===== src/rtl/tl_rx_vc_pkg.sv =====
// rtl/tl_rx_vc_pkg.sv - shared FSM encodings, channel indices and pointer widths for the RX VC buffer controller
package tl_rx_vc_pkg;

   // ST_HDR is the sop cycle seen from IDLE; it is never held in the state register
   localparam logic [1:0] ST_IDLE = 2'b00;
   localparam logic [1:0] ST_HDR  = 2'b01;
   localparam logic [1:0] ST_DATA = 2'b10;
   localparam logic [1:0] ST_CHK  = 2'b11;

   localparam int CH_P   = 0;
   localparam int CH_NP  = 1;
   localparam int CH_CPL = 2;

   localparam int HDR_ADDR_W_DEF  = 7;
   localparam int DATA_ADDR_W_DEF = 10;
   localparam int HDR_PTR_W_DEF   = HDR_ADDR_W_DEF + 1;
   localparam int DATA_PTR_W_DEF  = DATA_ADDR_W_DEF + 1;

   function automatic int ptr_w(input int addr_w);
      return addr_w + 1;
   endfunction

endpackage


===== src/rtl/tl_rx_vc_buffer_ctrl_mc_ring_ptr.sv =====
// rtl/tl_rx_vc_buffer_ctrl_mc_ring_ptr.sv - read / committed / speculative ring pointer triplet with flags
module tl_rx_vc_ring_ptr #(
   parameter int ADDR_W = 7,
   parameter int INC_W  = 3
) (
   input  logic              clk,
   input  logic              n_rst,
   input  logic              wr_en,
   input  logic [INC_W-1:0]  wr_cnt,
   input  logic              commit,
   input  logic              discard,
   input  logic              rd_en,
   input  logic [INC_W-1:0]  rd_cnt,
   output logic [ADDR_W-1:0] wr_addr,
   output logic [ADDR_W-1:0] rd_addr,
   output logic              empty,
   output logic              full,
   output logic [ADDR_W:0]   free,
   output logic [INC_W-1:0]  pop_cnt
);

   localparam logic [ADDR_W:0] DEPTH = {1'b1, {ADDR_W{1'b0}}};

   logic [ADDR_W:0] rd_ptr, cmt_ptr, spec_ptr;
   logic [ADDR_W:0] occ, used, rd_cnt_ext, wr_cnt_ext, pop_ext;

   assign occ        = cmt_ptr - rd_ptr;
   assign used       = spec_ptr - rd_ptr;
   assign free       = DEPTH - used;
   assign rd_cnt_ext = (ADDR_W+1)'(rd_cnt);
   assign wr_cnt_ext = (ADDR_W+1)'(wr_cnt);

   // pops are clipped to what has been committed, so an empty ring never underflows
   assign pop_cnt = !rd_en ? '0 : ((rd_cnt_ext <= occ) ? rd_cnt : occ[INC_W-1:0]);
   assign pop_ext = (ADDR_W+1)'(pop_cnt);

   assign empty   = (rd_ptr == cmt_ptr);
   assign full    = (spec_ptr[ADDR_W] != rd_ptr[ADDR_W]) &&
                    (spec_ptr[ADDR_W-1:0] == rd_ptr[ADDR_W-1:0]);
   assign wr_addr = spec_ptr[ADDR_W-1:0];
   assign rd_addr = rd_ptr[ADDR_W-1:0];

   always_ff @(posedge clk or negedge n_rst) begin
      if (!n_rst) begin
         rd_ptr   <= '0;
         cmt_ptr  <= '0;
         spec_ptr <= '0;
      end else begin
         rd_ptr <= rd_ptr + pop_ext;
         if (discard)
            spec_ptr <= cmt_ptr;
         else if (wr_en)
            spec_ptr <= spec_ptr + wr_cnt_ext;
         if (commit)
            cmt_ptr <= spec_ptr;
      end
   end

endmodule


===== src/rtl/tl_rx_vc_buffer_ctrl_mc.sv =====
// rtl/tl_rx_vc_buffer_ctrl_mc.sv - multi-channel RX VC header/data ring controller with speculative commit/discard
// Optional credit-return outputs are built when TL_RX_VC_CREDIT_RET_EN is defined.
module tl_rx_vc_buffer_ctrl_mc
   import tl_rx_vc_pkg::*;
#(
   parameter int NUM_CH       = 3,
   parameter int HDR_ADDR_W   = 7,
   parameter int DATA_ADDR_W  = 10,
   parameter int DATA_MAX_INC = 4,
   parameter int INC_W        = 3
) (
   input  logic                          i_clk,
   input  logic                          i_n_rst,
   input  logic                          i_w_valid,
   output logic                          o_w_ready,
   input  logic                          i_w_sop,
   input  logic                          i_w_eop,
   input  logic [$clog2(NUM_CH)-1:0]     i_w_ch,
   input  logic [INC_W-1:0]              i_w_data_cnt,
   input  logic                          i_chk_valid,
   input  logic                          i_chk_ok,
   output logic                          o_w_hdr_en,
   output logic                          o_w_data_en,
   output logic [$clog2(NUM_CH)-1:0]     o_w_ch_sel,
   output logic [HDR_ADDR_W-1:0]         o_w_hdr_addr,
   output logic [DATA_ADDR_W-1:0]        o_w_data_addr,
   input  logic [NUM_CH-1:0]             i_r_hdr_inc,
   input  logic [NUM_CH-1:0]             i_r_data_inc,
   input  logic [NUM_CH*INC_W-1:0]       i_r_data_cnt,
   output logic [NUM_CH*HDR_ADDR_W-1:0]  o_r_hdr_addr,
   output logic [NUM_CH*DATA_ADDR_W-1:0] o_r_data_addr,
`ifdef TL_RX_VC_CREDIT_RET_EN
   output logic [NUM_CH-1:0]             o_hdr_cred_ret,
   output logic [NUM_CH*INC_W-1:0]       o_data_cred_ret,
`endif
   output logic [NUM_CH-1:0]             o_hdr_empty,
   output logic [NUM_CH-1:0]             o_data_empty,
   output logic [NUM_CH-1:0]             o_hdr_full,
   output logic [NUM_CH-1:0]             o_data_full
);

   localparam int CH_W = $clog2(NUM_CH);

   logic [1:0]      state_q, state_d;
   logic [CH_W-1:0] ch_q, ch_mux;
   logic            w_ready, hdr_beat, data_beat, accept, chk_fire;
   logic            hdr_space, data_space;

   logic [NUM_CH-1:0][HDR_ADDR_W-1:0]  hdr_waddr;
   logic [NUM_CH-1:0][DATA_ADDR_W-1:0] data_waddr;
   logic [NUM_CH-1:0][HDR_ADDR_W:0]    hdr_free;
   logic [NUM_CH-1:0][DATA_ADDR_W:0]   data_free;
   logic [NUM_CH-1:0][INC_W-1:0]       hdr_pop, data_pop;
   logic [NUM_CH-1:0]                  data_ring_full;

   // IDLE looks at the incoming channel; afterwards the channel latched at sop is used
   assign ch_mux     = (state_q == ST_IDLE) ? i_w_ch : ch_q;
   assign hdr_space  = !o_hdr_full[ch_mux];
   assign data_space = data_free[ch_mux] >= (DATA_ADDR_W+1)'(i_w_data_cnt);

   always_comb begin
      w_ready = 1'b0;
      case (state_q)
         ST_IDLE: w_ready = hdr_space && data_space;
         ST_DATA: w_ready = data_space;
         default: w_ready = 1'b0;
      endcase
   end

   assign o_w_ready = w_ready && i_n_rst;
   assign hdr_beat  = o_w_ready && i_w_valid && i_w_sop && (state_q == ST_IDLE);
   assign data_beat = o_w_ready && i_w_valid && (state_q == ST_DATA);
   assign accept    = hdr_beat || data_beat;
   assign chk_fire  = i_chk_valid && (state_q == ST_CHK);

   assign o_w_hdr_en    = hdr_beat;
   assign o_w_data_en   = accept && (i_w_data_cnt != '0);
   assign o_w_ch_sel    = i_n_rst ? ch_mux : '0;
   assign o_w_hdr_addr  = hdr_waddr[ch_mux];
   assign o_w_data_addr = data_waddr[ch_mux];

   always_comb begin
      state_d = state_q;
      case (state_q)
         ST_IDLE: if (hdr_beat) state_d = i_w_eop ? ST_CHK : ST_DATA;
         ST_DATA: if (data_beat && i_w_eop) state_d = ST_CHK;
         ST_CHK:  if (i_chk_valid) state_d = ST_IDLE;
         default: state_d = ST_IDLE;
      endcase
   end

   always_ff @(posedge i_clk or negedge i_n_rst) begin
      if (!i_n_rst) begin
         state_q <= ST_IDLE;
         ch_q    <= '0;
      end else begin
         state_q <= state_d;
         if (hdr_beat)
            ch_q <= i_w_ch;
      end
   end

   for (genvar c = 0; c < NUM_CH; c++) begin : g_ch
      logic sel_w, sel_c;
      assign sel_w = (ch_mux == CH_W'(c));
      assign sel_c = (ch_q == CH_W'(c));

      tl_rx_vc_ring_ptr #(.ADDR_W(HDR_ADDR_W), .INC_W(INC_W)) u_hdr (
         .clk     (i_clk),
         .n_rst   (i_n_rst),
         .wr_en   (hdr_beat && sel_w),
         .wr_cnt  (INC_W'(1)),
         .commit  (chk_fire && i_chk_ok && sel_c),
         .discard (chk_fire && !i_chk_ok && sel_c),
         .rd_en   (i_r_hdr_inc[c]),
         .rd_cnt  (INC_W'(1)),
         .wr_addr (hdr_waddr[c]),
         .rd_addr (o_r_hdr_addr[c*HDR_ADDR_W +: HDR_ADDR_W]),
         .empty   (o_hdr_empty[c]),
         .full    (o_hdr_full[c]),
         .free    (hdr_free[c]),
         .pop_cnt (hdr_pop[c])
      );

      tl_rx_vc_ring_ptr #(.ADDR_W(DATA_ADDR_W), .INC_W(INC_W)) u_data (
         .clk     (i_clk),
         .n_rst   (i_n_rst),
         .wr_en   (accept && sel_w),
         .wr_cnt  (i_w_data_cnt),
         .commit  (chk_fire && i_chk_ok && sel_c),
         .discard (chk_fire && !i_chk_ok && sel_c),
         .rd_en   (i_r_data_inc[c]),
         .rd_cnt  (i_r_data_cnt[c*INC_W +: INC_W]),
         .wr_addr (data_waddr[c]),
         .rd_addr (o_r_data_addr[c*DATA_ADDR_W +: DATA_ADDR_W]),
         .empty   (o_data_empty[c]),
         .full    (data_ring_full[c]),
         .free    (data_free[c]),
         .pop_cnt (data_pop[c])
      );

      // a whole max-size beat must fit, so full trips before the ring is truly full
      assign o_data_full[c] = data_free[c] < (DATA_ADDR_W+1)'(DATA_MAX_INC);
   end

`ifdef TL_RX_VC_CREDIT_RET_EN
   always_ff @(posedge i_clk or negedge i_n_rst) begin
      if (!i_n_rst) begin
         o_hdr_cred_ret  <= '0;
         o_data_cred_ret <= '0;
      end else begin
         for (int c = 0; c < NUM_CH; c++) begin
            o_hdr_cred_ret[c]                <= (hdr_pop[c] != '0);
            o_data_cred_ret[c*INC_W +: INC_W] <= data_pop[c];
         end
      end
   end

   logic unused_bits;
   assign unused_bits = ^{hdr_free, data_ring_full};
`else
   logic unused_bits;
   assign unused_bits = ^{hdr_free, data_ring_full, hdr_pop, data_pop};
`endif

endmodule


===== config.mk =====
export PLATFORM = ihp-sg13g2
export DESIGN_NAME = tl_rx_vc_buffer_ctrl_mc
export DESIGN_NICKNAME = d
export VERILOG_FILES = /design/src/rtl/tl_rx_vc_pkg.sv /design/src/rtl/tl_rx_vc_buffer_ctrl_mc_ring_ptr.sv /design/src/rtl/tl_rx_vc_buffer_ctrl_mc.sv
export SDC_FILE = /design/constraint.sdc
export NUM_CORES = 1
export LEC_CHECK = 0
export BUFFER_PORTS_ARGS = -buffer_cell sg13g2_buf_4
export CORE_MARGIN = 30
export CORE_UTILIZATION = 41
export CTS_CLUSTER_SIZE = 6
export DETAILED_ROUTE_END_ITERATION = 7
export PLACE_DENSITY_LB_ADDON = 0.1
export SLEW_MARGIN = 20
export SYNTH_ARGS = -nofsm -noshare
export SYNTH_HDL_FRONTEND = slang
export SYNTH_HIERARCHICAL = 1
export SYNTH_SLANG_ARGS = --single-unit

===== constraint.sdc =====
create_clock -name i_clk -period 9.52 [get_ports i_clk]
set_clock_uncertainty 0.1 [all_clocks]
set_input_delay 0.952 -clock i_clk [delete_from_list [all_inputs] [get_ports i_clk]]
set_output_delay 0.952 -clock i_clk [all_outputs]
set_load 0.03 [all_outputs]

==> results.rst, run 1 <==
.. list-table::
   :header-rows: 1

   * - Metric
     - Value
   * - Post-synthesis to final-layout area growth
     - 10.2%
   * - HPWL reported at the end of detailed placement
     - ~46 mm
   * - Power share of the combinational group
     - 0.465
   * - CP Launch Type
     - flip-flop
   * - Largest net degree at the start of global routing
     - 17
   * - Horizontal die dimension
     - about 320 um
   * - Number of stages on the worst setup path
     - 19
   * - CTS Hold Buffers Added
     - 0
   * - Ys Warns
     - 9
   * - Global Route Usage Sum
     - 0.0742
   * - Aggregate negative setup slack
     - 0 ps
   * - Maximum root-to-sink buffer count
     - 3
   * - Total via count after detailed routing
     - around 13,000
   * - Count of non-filler cells in the finished layout
     - 2,096
   * - Initial antenna violation count
     - 0
   * - Fin crit period
     - around 4200 ps
   * - Depth of the CTS H-tree
     - 5
   * - Share of total power in the clock network
     - 0.169
   * - Reg-to-reg endpoint
     - g_ch[0].u_data/spec_ptr[10]$_DFFE_PN0P_
   * - Sw power
     - roughly 1700 uW
   * - Power Dens Cells
     - approximately 150 nW/um^2
   * - RSZ-0062 raised after global routing
     - no
   * - Int Pwr
     - 2790 uW
   * - Overflow left after global routing
     - 0
   * - Fraction of power spent switching nets
     - 0.377
   * - Number of placement rows
     - 67
   * - Result of the run
     - complete, but fails checks
   * - Total Die Area
     - approximately 99,000 um^2
   * - Cell at the root of the clock tree
     - buf_8
   * - DR WL/cell
     - 26.9 um
   * - Number of routed nets with antenna violations
     - 0
   * - Number of global-route vias before repair
     - 13,100
   * - Pre-Repair DR Iteration Count
     - 4
   * - Largest fanout on the critical path
     - 6
   * - Synthesized area per cell
     - 13.9 um^2
   * - DRC errors left
     - 0
   * - Cell count after synthesis
     - 1,925
   * - Sequential Power Share
     - 0.366
   * - TritonCTS clock tree
     - built
   * - Place WS
     - about 5800 ps
   * - Cell with the biggest individual delay on the critical path
     - dfrbpq_1
   * - Max-slew headroom at the worst pin
     - 0.768
   * - Setup Viol. Count Final
     - 0
   * - Final cell utilization of the core
     - 0.456
   * - Worst Slack Setup Final
     - 5360 ps
   * - Largest delay share family, worst path
     - simple AND/OR/NAND/NOR gates
   * - Slew Limit Fails
     - 0
   * - Delay contributed by the slowest stage of the critical path
     - 240 ps
   * - Start-to-end type of the worst setup path
     - flip-flop to output port
   * - Clock transition at path regs
     - 30 ps
   * - First-pass GRT wire length
     - 87.6 mm
   * - Cell-by-cell listing of the critical path
     - nor2b_1, o21ai_1, nand3_1, a221oi_1, nor3_1, o21ai_1, a221oi_1, nor2b_1, o21ai_1, nand2_1, xor2_1, nor4_1, nand2_1, nand2_1, nand3_1, a221oi_1, a21o_2, nor3_1, buf_4
   * - Fin nets
     - 2,110
   * - Netlist Area Pre-Place
     - 26,700 um^2
   * - Number of violations of the max-capacitance limit
     - 0
   * - Total buffers and inverters traversed by the critical path
     - 1
   * - Number of antenna cells inserted
     - 0
   * - Violations in the final reports
     - fanout limit
   * - Ratio of routed vias to standard cells
     - between 6 and 7
   * - Clock latency reported for the late side of the worst-skew pair
     - 390 ps
   * - Die Y-Extent
     - 315 um
   * - Maximum operating frequency
     - around 240 MHz
   * - Worst reg-to-reg setup slack
     - 5720 ps
   * - Static power due to leakage
     - between 2 and 2.5 uW
   * - TritonCTS sink count
     - between 150 and 200
   * - Share of the clock period used by the worst path after layout
     - 0.437
   * - Critical Path AT
     - 3110 ps
   * - Inserted Clock Buffers
     - 49
   * - Violation count after the first detailed-route iteration
     - 596
   * - Capture point of the worst path
     - o_w_data_en
   * - Post-cts repair resize count
     - 0
   * - Total count of hold-check failures in the final report
     - 0
   * - Fraction of layout cells with a size suffix above 1
     - 0.113
   * - Placeable core region
     - 64,600 um^2
   * - Initial cell density of the core
     - 0.414
   * - Depth of the worst register-to-register path
     - 27
   * - Count of buffers inserted at the top-level ports
     - about 110
   * - Transition time of the tightest slew-check pin
     - 581 ps
   * - IO Pins
     - 112
   * - R2r startpoint
     - g_ch[2].u_data/spec_ptr[0]$_DFFE_PN0P_
   * - Post-CTS setup buffer count
     - 0
   * - Placer congestion estimate
     - about 0.49
   * - WP data required
     - 8470 ps
   * - Crit path from
     - g_ch[2].u_data/spec_ptr[0]$_DFFE_PN0P_
   * - Final Routed Wirelength
     - 56.4 mm
   * - Pins over their fanout limit
     - 1
   * - Number of well-tap cells placed
     - 0
   * - Number of cells in the design after placement
     - 2,032
   * - Min-delay worst type
     - flip-flop to flip-flop
   * - VDD IR max
     - 0.0129 V
   * - Worst Setup End Kind
     - output port
-- state kept, by name (all words and copies together) (netlist names) --
name,cells
state_q,2
ch_q,2
g_ch.u_data/cmt_ptr,33
g_ch.u_hdr/cmt_ptr,24
g_ch.u_data/rd_ptr,33
g_ch.u_hdr/spec_ptr,24
g_ch.u_hdr/rd_ptr,24
g_ch.u_data/spec_ptr,33
-- per-layer routing --
layer / vias to the layer above / routed length (um) / part of all wire / track usage
Metal1: 6825 / - / - / -
Metal3: 174 / 26400 / 0.47 / 0.127
Metal5: - / 0 / 0 / 0
Metal2: 5824 / 29000 / 0.51 / 0.173
Metal4: 0 / 983 / 0.017 / 0.000516
-- worst reg2reg max path, delay by kind of cell (launching register included) --
kind,cells,stage delay [ps]
AO/OA/AOI/OAI,9,1130
XOR/XNOR,2,210
buffers and inverters,1,90
flip-flops,1,240
AND/OR/NAND/NOR,15,1910
-- worst min path at each step --
stage	cells after the start	to	slack (ps)	from
5_1_grt	2	g_ch[0].u_hdr/spec_ptr[7]$_DFFE_PN0P_	220	g_ch[0].u_hdr/cmt_ptr[7]$_DFFE_PN0P_
4_1_cts	2	g_ch[0].u_hdr/spec_ptr[7]$_DFFE_PN0P_	210	g_ch[0].u_hdr/cmt_ptr[7]$_DFFE_PN0P_
6_report	2	g_ch[0].u_data/spec_ptr[10]$_DFFE_PN0P_	210	g_ch[0].u_data/cmt_ptr[10]$_DFFE_PN0P_
3_3_place_gp	2	g_ch[0].u_data/spec_ptr[10]$_DFFE_PN0P_	190	g_ch[0].u_data/cmt_ptr[10]$_DFFE_PN0P_
3_5_place_dp	2	g_ch[0].u_hdr/spec_ptr[7]$_DFFE_PN0P_	200	g_ch[0].u_hdr/cmt_ptr[7]$_DFFE_PN0P_
2_1_floorplan	2	g_ch[0].u_data/spec_ptr[10]$_DFFE_PN0P_	180	g_ch[0].u_data/cmt_ptr[10]$_DFFE_PN0P_
-- final cells by class --
| cell class | count | area (um^2) |
|---|---|---|
| clock inverters | 15 | 81.6 |
| tie cells | 72 | 523 |
| clock buffers | 49 | 1500 |
| multi-input cells | 1461 | 15800 |
| inverters | 116 | 650 |
| flip-flops and latches | 175 | 8570 |
| fillers | 4005 | 35100 |
| repair buffers | 208 | 2320 |
-- stage by stage --
stage	hold slack, ps	area (um^2)	power (uW)
6_report	207	29400	4480
5_1_grt	219	29400	4790
4_1_cts	209	29400	4520
3_5_place_dp	199	27800	3750
3_3_place_gp	194	27800	3730
2_1_floorplan	180	27200	3250
-- power by group through the flow --
stage	Clock, uW	Combinational [uW]	Sequential (uW)
final	757	2090	1640
after global routing	800	2300	1690
after CTS	768	2100	1650
after detailed placement	0	2090	1660
after global placement	0	2080	1650
after floorplan	0	1720	1530
-- cell usage in the layout (no fill, tap or decap), drive strengths merged, types with 39 or more instances in the layout --
master and instances:
a21oi 67, a221oi 40, and2 69, buf 257, dfrbpq 175, inv 131
mux2 88, nand2 223, nand2b 86, nand3 47, nor2 100, nor2b 69
nor3 61, o21ai 202, tielo 39, xnor2 174, xor2 78
No activity file was read; power rests on OpenSTA's default activity.
==> run 2, diff against run 1 <==
==> constraint.sdc (replaced) <==
create_clock -name i_clk -period 3.6 [get_ports i_clk]
set_clock_uncertainty 0.1 [all_clocks]
set_input_delay 0.36 -clock i_clk [delete_from_list [all_inputs] [get_ports i_clk]]
set_output_delay 0.36 -clock i_clk [all_outputs]
set_load 0.03 [all_outputs]
==> results.rst, run 2 (synthesized netlist as in run 1, its figures left out) <==
.. list-table::
   :header-rows: 1

   * - Metric
     - Value
   * - Summed area of non-filler cells in the final layout
     - 29,800 um^2
   * - Transition time of the tightest slew-check pin
     - slightly above 900 ps
   * - Placer congestion estimate
     - around 0.49
   * - Ratio of routed vias to standard cells
     - 6.08
   * - CP Launch Type
     - flip-flop
   * - TritonCTS clock tree
     - built
   * - Die Y-Extent
     - 315 um
   * - Most prevalent standard cell on the critical path
     - o21ai_1
   * - Cell at the root of the clock tree
     - buf_8
   * - Crit path from
     - g_ch[1].u_data/spec_ptr[0]$_DFFE_PN0P_
   * - Min-delay worst type
     - input pin to flip-flop
   * - Post-route worst hold slack
     - 85.8 ps
   * - Maximum operating frequency
     - around 290 MHz
   * - Initial cell density of the core
     - 0.414
   * - Worst Setup End Kind
     - flip-flop
   * - Largest fanout on the critical path
     - 5
   * - Initial antenna violation count
     - 0
   * - Slew Limit Fails
     - 0
   * - Int Pwr
     - about 7400 uW
   * - Fraction of layout cells with a size suffix above 1
     - 0.121
   * - Horizontal die dimension
     - roughly 320 um
   * - Violation count after the first detailed-route iteration
     - 635
   * - Number of global-route vias before repair
     - 13,100
   * - Share of the clock period used by the worst path after layout
     - 0.943
   * - Total via count after detailed routing
     - around 13,000
   * - Inserted Clock Buffers
     - 49
   * - Power Dens Cells
     - between 400 and 500 nW/um^2
   * - Critical Path AT
     - 3530 ps
   * - Sequential Power Share
     - 0.356
   * - TritonCTS sink count
     - 175
   * - Post-synthesis to final-layout area growth
     - 11.8%
   * - Total Die Area
     - approximately 99,000 um^2
   * - Number of placement rows
     - 67
   * - DR WL/cell
     - between 20 and 30 um
   * - Fin nets
     - between 2,000 and 2,500
   * - DRC errors left
     - 0
   * - Max-slew headroom at the worst pin
     - 0.637
   * - Number of violations of the max-capacitance limit
     - 0
   * - Overflow left after global routing
     - 0
   * - Total count of hold-check failures in the final report
     - 0
   * - Min-Delay Startpoint
     - i_w_eop
   * - Maximum root-to-sink buffer count
     - 3
   * - Pre-Repair DR Iteration Count
     - 4
   * - Start-to-end type of the worst setup path
     - flip-flop to flip-flop
   * - R2r startpoint
     - g_ch[1].u_data/spec_ptr[0]$_DFFE_PN0P_
   * - Violations in the final reports
     - fanout limit
   * - Number of antenna cells inserted
     - 0
   * - Clock latency reported for the late side of the worst-skew pair
     - 380 ps
   * - Static power due to leakage
     - around 2.3 uW
   * - Most used cells in the layout excluding fill and tap cells
     - 219 x nand2_1, 202 x o21ai_1, 175 x dfrbpq_1
   * - First-pass GRT wire length
     - 87.1 mm
   * - Leading cell type in the layout, fill and taps excluded
     - nand2_1
   * - Setup Viol. Count Final
     - 0
   * - IO Pins
     - 112
   * - Detail Route Metal4 WL
     - between 1 and 1.5 mm
   * - WP data required
     - about 3700 ps
   * - Largest registers
     - g_ch.u_data/cmt_ptr x33, g_ch.u_data/rd_ptr x33, g_ch.u_data/spec_ptr x33
   * - Placeable core region
     - 64,600 um^2
   * - Pins over their fanout limit
     - 1
   * - Global Route Usage Sum
     - 0.0736
   * - Final Total Pwr
     - between 10,000 and 15,000 uW
   * - Power share of the combinational group
     - 0.477
   * - Final Routed Wirelength
     - 57.4 mm
   * - Result of the run
     - complete, but fails checks
   * - Largest net degree at the start of global routing
     - 17
   * - VDD IR max
     - 0.0118 V
   * - Aggregate negative setup slack
     - 0 ps
   * - Cell area after placement
     - 28,000 um^2
   * - Count of buffers inserted at the top-level ports
     - 111
   * - Sw power
     - around 4600 uW
   * - Cell with the biggest individual delay on the critical path
     - a221oi_1
   * - HPWL reported at the end of detailed placement
     - 46.2 mm
   * - Number of well-tap cells placed
     - 0
   * - Delay contributed by the slowest stage of the critical path
     - 210 ps
   * - Fin crit period
     - 3400 ps
   * - Metal3 wire length
     - 26.4 mm
   * - Routed length on Metal2
     - 30.0 mm
   * - Share of total power in the clock network
     - 0.167
   * - CTS Hold Buffers Added
     - 0
   * - Depth of the CTS H-tree
     - 5
   * - Fraction of power spent switching nets
     - 0.380
   * - Number of routed nets with antenna violations
     - 0
   * - Fill cells
     - 4,000
   * - Clock transition at path regs
     - 30 ps
[run 2: per-stage QoR]
step / util / setup slack [ps] / std cells
2_1_floorplan: - / 396 / 1995
5_1_grt: 0.462 / -149 / 2140
3_3_place_gp: 0.433 / 93.9 / 2050
4_1_cts: 0.458 / 3.86 / 2114
6_report: 0.462 / 204 / 2140
3_5_place_dp: 0.433 / 27.6 / 2050
[run 2: final cells by class]
cell class	instances	area (um^2)	share of cell area
clock buffers	49	1500	0.0504
clock inverters	15	81.6	0.00274
inverters	116	651	0.0218
multi-input cells	1461	15900	0.532
flip-flops and latches	175	8570	0.287
tie cells	72	523	0.0175
repair buffers	252	2640	0.0883
[run 2: timing repair]
item | 4_1_cts | 5_1_grt
resized for setup | 0 | 22
endpoints found under the setup margin | 0 | 29
setup buffers | 0 | 26
[run 2: critical path, delay by kind of cell, from the launching register on]
kind	cells	cell delay, ps
simple gates	12	1160
flops	1	170
buf+inv	5	350
compound gates	10	1270
xor+xnor	2	210
[run 2: path summary, 6_finish.rpt]
| kind | to | cells past startpoint | slack (ps) |
|---|---|---|---|
| worst max register to register | g_ch[0].u_data/spec_ptr[7]$_DFFE_PN0P_ | 29 | 200 |
| worst min-delay path | state_q[0]$_DFFE_PN0P_ | 3 | 90 |
| min in group asynchronous | g_ch[1].u_data/spec_ptr[10]$_DFFE_PN0P_ | 1 | 120 |
| max in group asynchronous | g_ch[2].u_data/spec_ptr[5]$_DFFE_PN0P_ | 5 | 2140 |
| worst min register to register | g_ch[0].u_data/spec_ptr[10]$_DFFE_PN0P_ | 2 | 210 |
| worst max-delay path | g_ch[0].u_data/spec_ptr[7]$_DFFE_PN0P_ | 29 | 200 |
[run 2: per-layer routing]
layer	vias up	track usage	share of wire
Metal5	-	0	0
Metal4	0	0.000903	0.018
Metal3	151	0.126	0.46
Metal2	5961	0.172	0.52
Metal1	6908	-	-
[run 2: power groups by stage]
| stage | registers [uW] | clock network (uW) | logic [uW] |
|---|---|---|---|
| after detailed placement | 4300 | 0 | 5660 |
| after CTS | 4290 | 2030 | 5690 |
| after floorplan | 4050 | 0 | 4550 |
| after global routing | 4380 | 2110 | 6300 |
| after global placement | 4290 | 0 | 5630 |
| final | 4270 | 2010 | 5720 |
==> run 3, diff against run 2 <==
--- a/config.mk
+++ b/config.mk
@@ -5,7 +5,7 @@
 export SDC_FILE = /design/constraint.sdc
 export NUM_CORES = 1
 export LEC_CHECK = 0
-export BUFFER_PORTS_ARGS = -buffer_cell sg13g2_buf_4
+export BUFFER_PORTS_ARGS = -buffer_cell sg13g2_buf_2
 export CORE_MARGIN = 30
 export CORE_UTILIZATION = 41
 export CTS_CLUSTER_SIZE = 6
==> results.rst, run 3 (synthesized netlist as in run 1, its figures left out) <==
.. list-table::
   :header-rows: 1

   * - Metric
     - Value
   * - Die Y-Extent
     - 315 um
   * - Routed length on Metal2
     - approximately 30 mm
   * - First-pass GRT wire length
     - 87.0 mm
   * - Critical Path AT
     - roughly 3500 ps
   * - Number of cells in the design after placement
     - 2,053
   * - Total count of hold-check failures in the final report
     - 0
   * - CP Launch Type
     - flip-flop
   * - Number of placement rows
     - 67
   * - Total via count after detailed routing
     - 12,800
   * - Share of the clock period used by the worst path after layout
     - 0.920
   * - Number of routed nets with antenna violations
     - 0
   * - Clock latency reported for the late side of the worst-skew pair
     - roughly 380 ps
   * - Global Route Usage Sum
     - 0.0739
   * - Inserted Clock Buffers
     - 49
   * - Final cell utilization of the core
     - 0.451
   * - Int Pwr
     - between 7000 and 8000 uW
   * - Initial cell density of the core
     - 0.414
   * - Sw power
     - ~4500 uW
   * - Sequential Power Share
     - 0.362
   * - Worst Slack Setup Final
     - 289 ps
   * - Number of stages on the worst setup path
     - 28
   * - Cell at the root of the clock tree
     - buf_8
   * - Final Total Pwr
     - 11,800 uW
   * - Slew Limit Fails
     - 0
   * - Ratio of routed vias to standard cells
     - between 6 and 7
   * - DR WL/cell
     - 26.6 um
   * - Pins over their fanout limit
     - 1
   * - Pre-Repair DR Iteration Count
     - 5
   * - Number of well-tap cells placed
     - 0
   * - HPWL reported at the end of detailed placement
     - 45.7 mm
   * - Horizontal die dimension
     - 315 um
   * - Most used cells in the layout excluding fill and tap cells
     - 220 x nand2_1, 202 x o21ai_1, 175 x dfrbpq_1
   * - Worst reg-to-reg setup slack
     - between 200 and 300 ps
   * - R2r startpoint
     - g_ch[2].u_data/spec_ptr[0]$_DFFE_PN0P_
   * - Fraction of layout cells with a size suffix above 1
     - 0.122
   * - Max-slew headroom at the worst pin
     - 0.612
   * - Depth of the worst register-to-register path
     - 28
   * - Worst Setup End Kind
     - flip-flop
   * - Violation count after the first detailed-route iteration
     - 618
   * - Hold path depth
     - 3
   * - Depth of the CTS H-tree
     - 5
   * - Placer congestion estimate
     - 0.494
   * - Power Dens Cells
     - 404 nW/um^2
   * - Count of non-filler cells in the finished layout
     - 2,128
   * - Aggregate negative setup slack
     - 0 ps
   * - Total buffers and inverters traversed by the critical path
     - 2
   * - Cell with the biggest individual delay on the critical path
     - a221oi_1
   * - Fraction of power spent switching nets
     - 0.383
   * - Setup Viol. Count Final
     - 0
   * - Place WS
     - -1.44 ps
   * - Metal3 wire length
     - 26.3 mm
   * - Power share of the combinational group
     - 0.468
   * - Delay contributed by the slowest stage of the critical path
     - 200 ps
   * - Largest net degree at the start of global routing
     - 17
   * - VDD IR max
     - just under 0.009 V
   * - Number of antenna cells inserted
     - 0
   * - Fin nets
     - 2,142
   * - Static power due to leakage
     - 2.33 uW
   * - Placeable core region
     - 64,600 um^2
   * - Count of buffers inserted at the top-level ports
     - 111
   * - Initial antenna violation count
     - 0
   * - IO Pins
     - 112
   * - WP data required
     - 3760 ps
   * - Largest registers
     - g_ch.u_data/cmt_ptr x33, g_ch.u_data/rd_ptr x33, g_ch.u_data/spec_ptr x33
   * - Reg-to-reg endpoint
     - g_ch[1].u_data/spec_ptr[10]$_DFFE_PN0P_
   * - Min-delay worst type
     - input pin to flip-flop
   * - CTS Hold Buffers Added
     - 0
   * - Number of global-route vias before repair
     - 13,100
   * - Overflow left after global routing
     - 0
   * - Maximum operating frequency
     - 302 MHz
   * - TritonCTS clock tree
     - built
   * - DRC errors left
     - 0
   * - Top Metal Used
     - Metal4
   * - Post-synthesis to final-layout area growth
     - 9.14%
   * - Final Routed Wirelength
     - 56.5 mm
   * - TritonCTS sink count
     - 175
   * - Result of the run
     - complete, but fails checks
   * - Violations in the final reports
     - fanout limit
   * - Leading cell type in the layout, fill and taps excluded
     - nand2_1
   * - Clock transition at path regs
     - 30 ps
   * - Start-to-end type of the worst setup path
     - flip-flop to flip-flop
   * - Share of total power in the clock network
     - 0.170
   * - Min-Delay Startpoint
     - i_w_eop
   * - Largest fanout on the critical path
     - 4
   * - Detail Route Metal4 WL
     - 918 um
   * - Maximum root-to-sink buffer count
     - 3
   * - Number of violations of the max-capacitance limit
     - 0
   * - Total Die Area
     - 99,300 um^2
   * - Endpoint, Worst Hold
     - state_q[0]$_DFFE_PN0P_
   * - Largest delay share family, worst path
     - simple AND/OR/NAND/NOR gates
   * - Fin crit period
     - 3310 ps
   * - Transition time of the tightest slew-check pin
     - 973 ps
-- run 3: cell count changes in the layout (fill, tap and decap cells not counted), moves of 4 or more --
cell,previous run,this run
buf_2,1,112
buf_4,111,0
buf_1,140,128
nor2b_1,65,61
nor2b_2,4,8
-- run 3: worst max-delay path by stage --
stage / start / to / slack (ps)
2_1_floorplan: g_ch[1].u_data/rd_ptr[0]$_DFF_PN0_ / g_ch[2].u_data/spec_ptr[10]$_DFFE_PN0P_ / 400
4_1_cts: g_ch[2].u_data/spec_ptr[0]$_DFFE_PN0P_ / g_ch[1].u_data/spec_ptr[10]$_DFFE_PN0P_ / 60
6_report: g_ch[2].u_data/spec_ptr[0]$_DFFE_PN0P_ / g_ch[1].u_data/spec_ptr[10]$_DFFE_PN0P_ / 290
3_5_place_dp: g_ch[2].u_data/spec_ptr[0]$_DFFE_PN0P_ / g_ch[0].u_data/spec_ptr[10]$_DFFE_PN0P_ / -1
5_1_grt: g_ch[2].u_data/spec_ptr[0]$_DFFE_PN0P_ / g_ch[2].u_data/spec_ptr[10]$_DFFE_PN0P_ / -30
3_3_place_gp: g_ch[2].u_data/spec_ptr[0]$_DFFE_PN0P_ / g_ch[0].u_data/spec_ptr[10]$_DFFE_PN0P_ / 80
-- run 3: layout make-up --
cell class | instances | area [um^2]
flip-flops and latches | 175 | 8570
tie cells | 72 | 523
fillers | 4053 | 35400
multi-input cells | 1461 | 15900
clock inverters | 15 | 81.6
inverters | 116 | 650
repair buffers | 240 | 1950
clock buffers | 49 | 1500
-- run 3: power by group through the flow --
| stage | combinational [uW] | sequential (uW) | clock [uW] |
|---|---|---|---|
| after CTS | 5500 | 4280 | 2030 |
| after floorplan | 4550 | 4050 | 0 |
| final | 5510 | 4260 | 2010 |
| after detailed placement | 5460 | 4300 | 0 |
| after global placement | 5450 | 4290 | 0 |
| after global routing | 6120 | 4370 | 2120 |
-- run 3: tightest hold or removal path, cell delays in order --
cell,delay [ps]
buf_2,80
nand2_1,40
o21ai_1,60
-- run 3: routing by layer --
| metal | GRT usage | up-vias |
|---|---|---|
| Metal3 | 0.127 | 167 |
| Metal5 | 0 | - |
| Metal4 | 0 | 0 |
| Metal1 | - | 6882 |
| Metal2 | 0.173 | 5757 |
-- run 3: what timing repair did --
| action | CTS | global route |
|---|---|---|
| resized for setup | 1 | 20 |
| setup endpoints to repair | 1 | 30 |
| setup buffers | 0 | 11 |
| pin swaps | 0 | 8 |
-- run 3: through the flow --
| step | area, um^2 | hold slack, ps |
|---|---|---|
| CTS | 29000 | 60.6 |
| detailed placement | 27400 | 204 |
| finish | 29100 | 102 |
| global placement | 27400 | 188 |
| floorplan | 27200 | 180 |
| global route | 29100 | 56.4 |
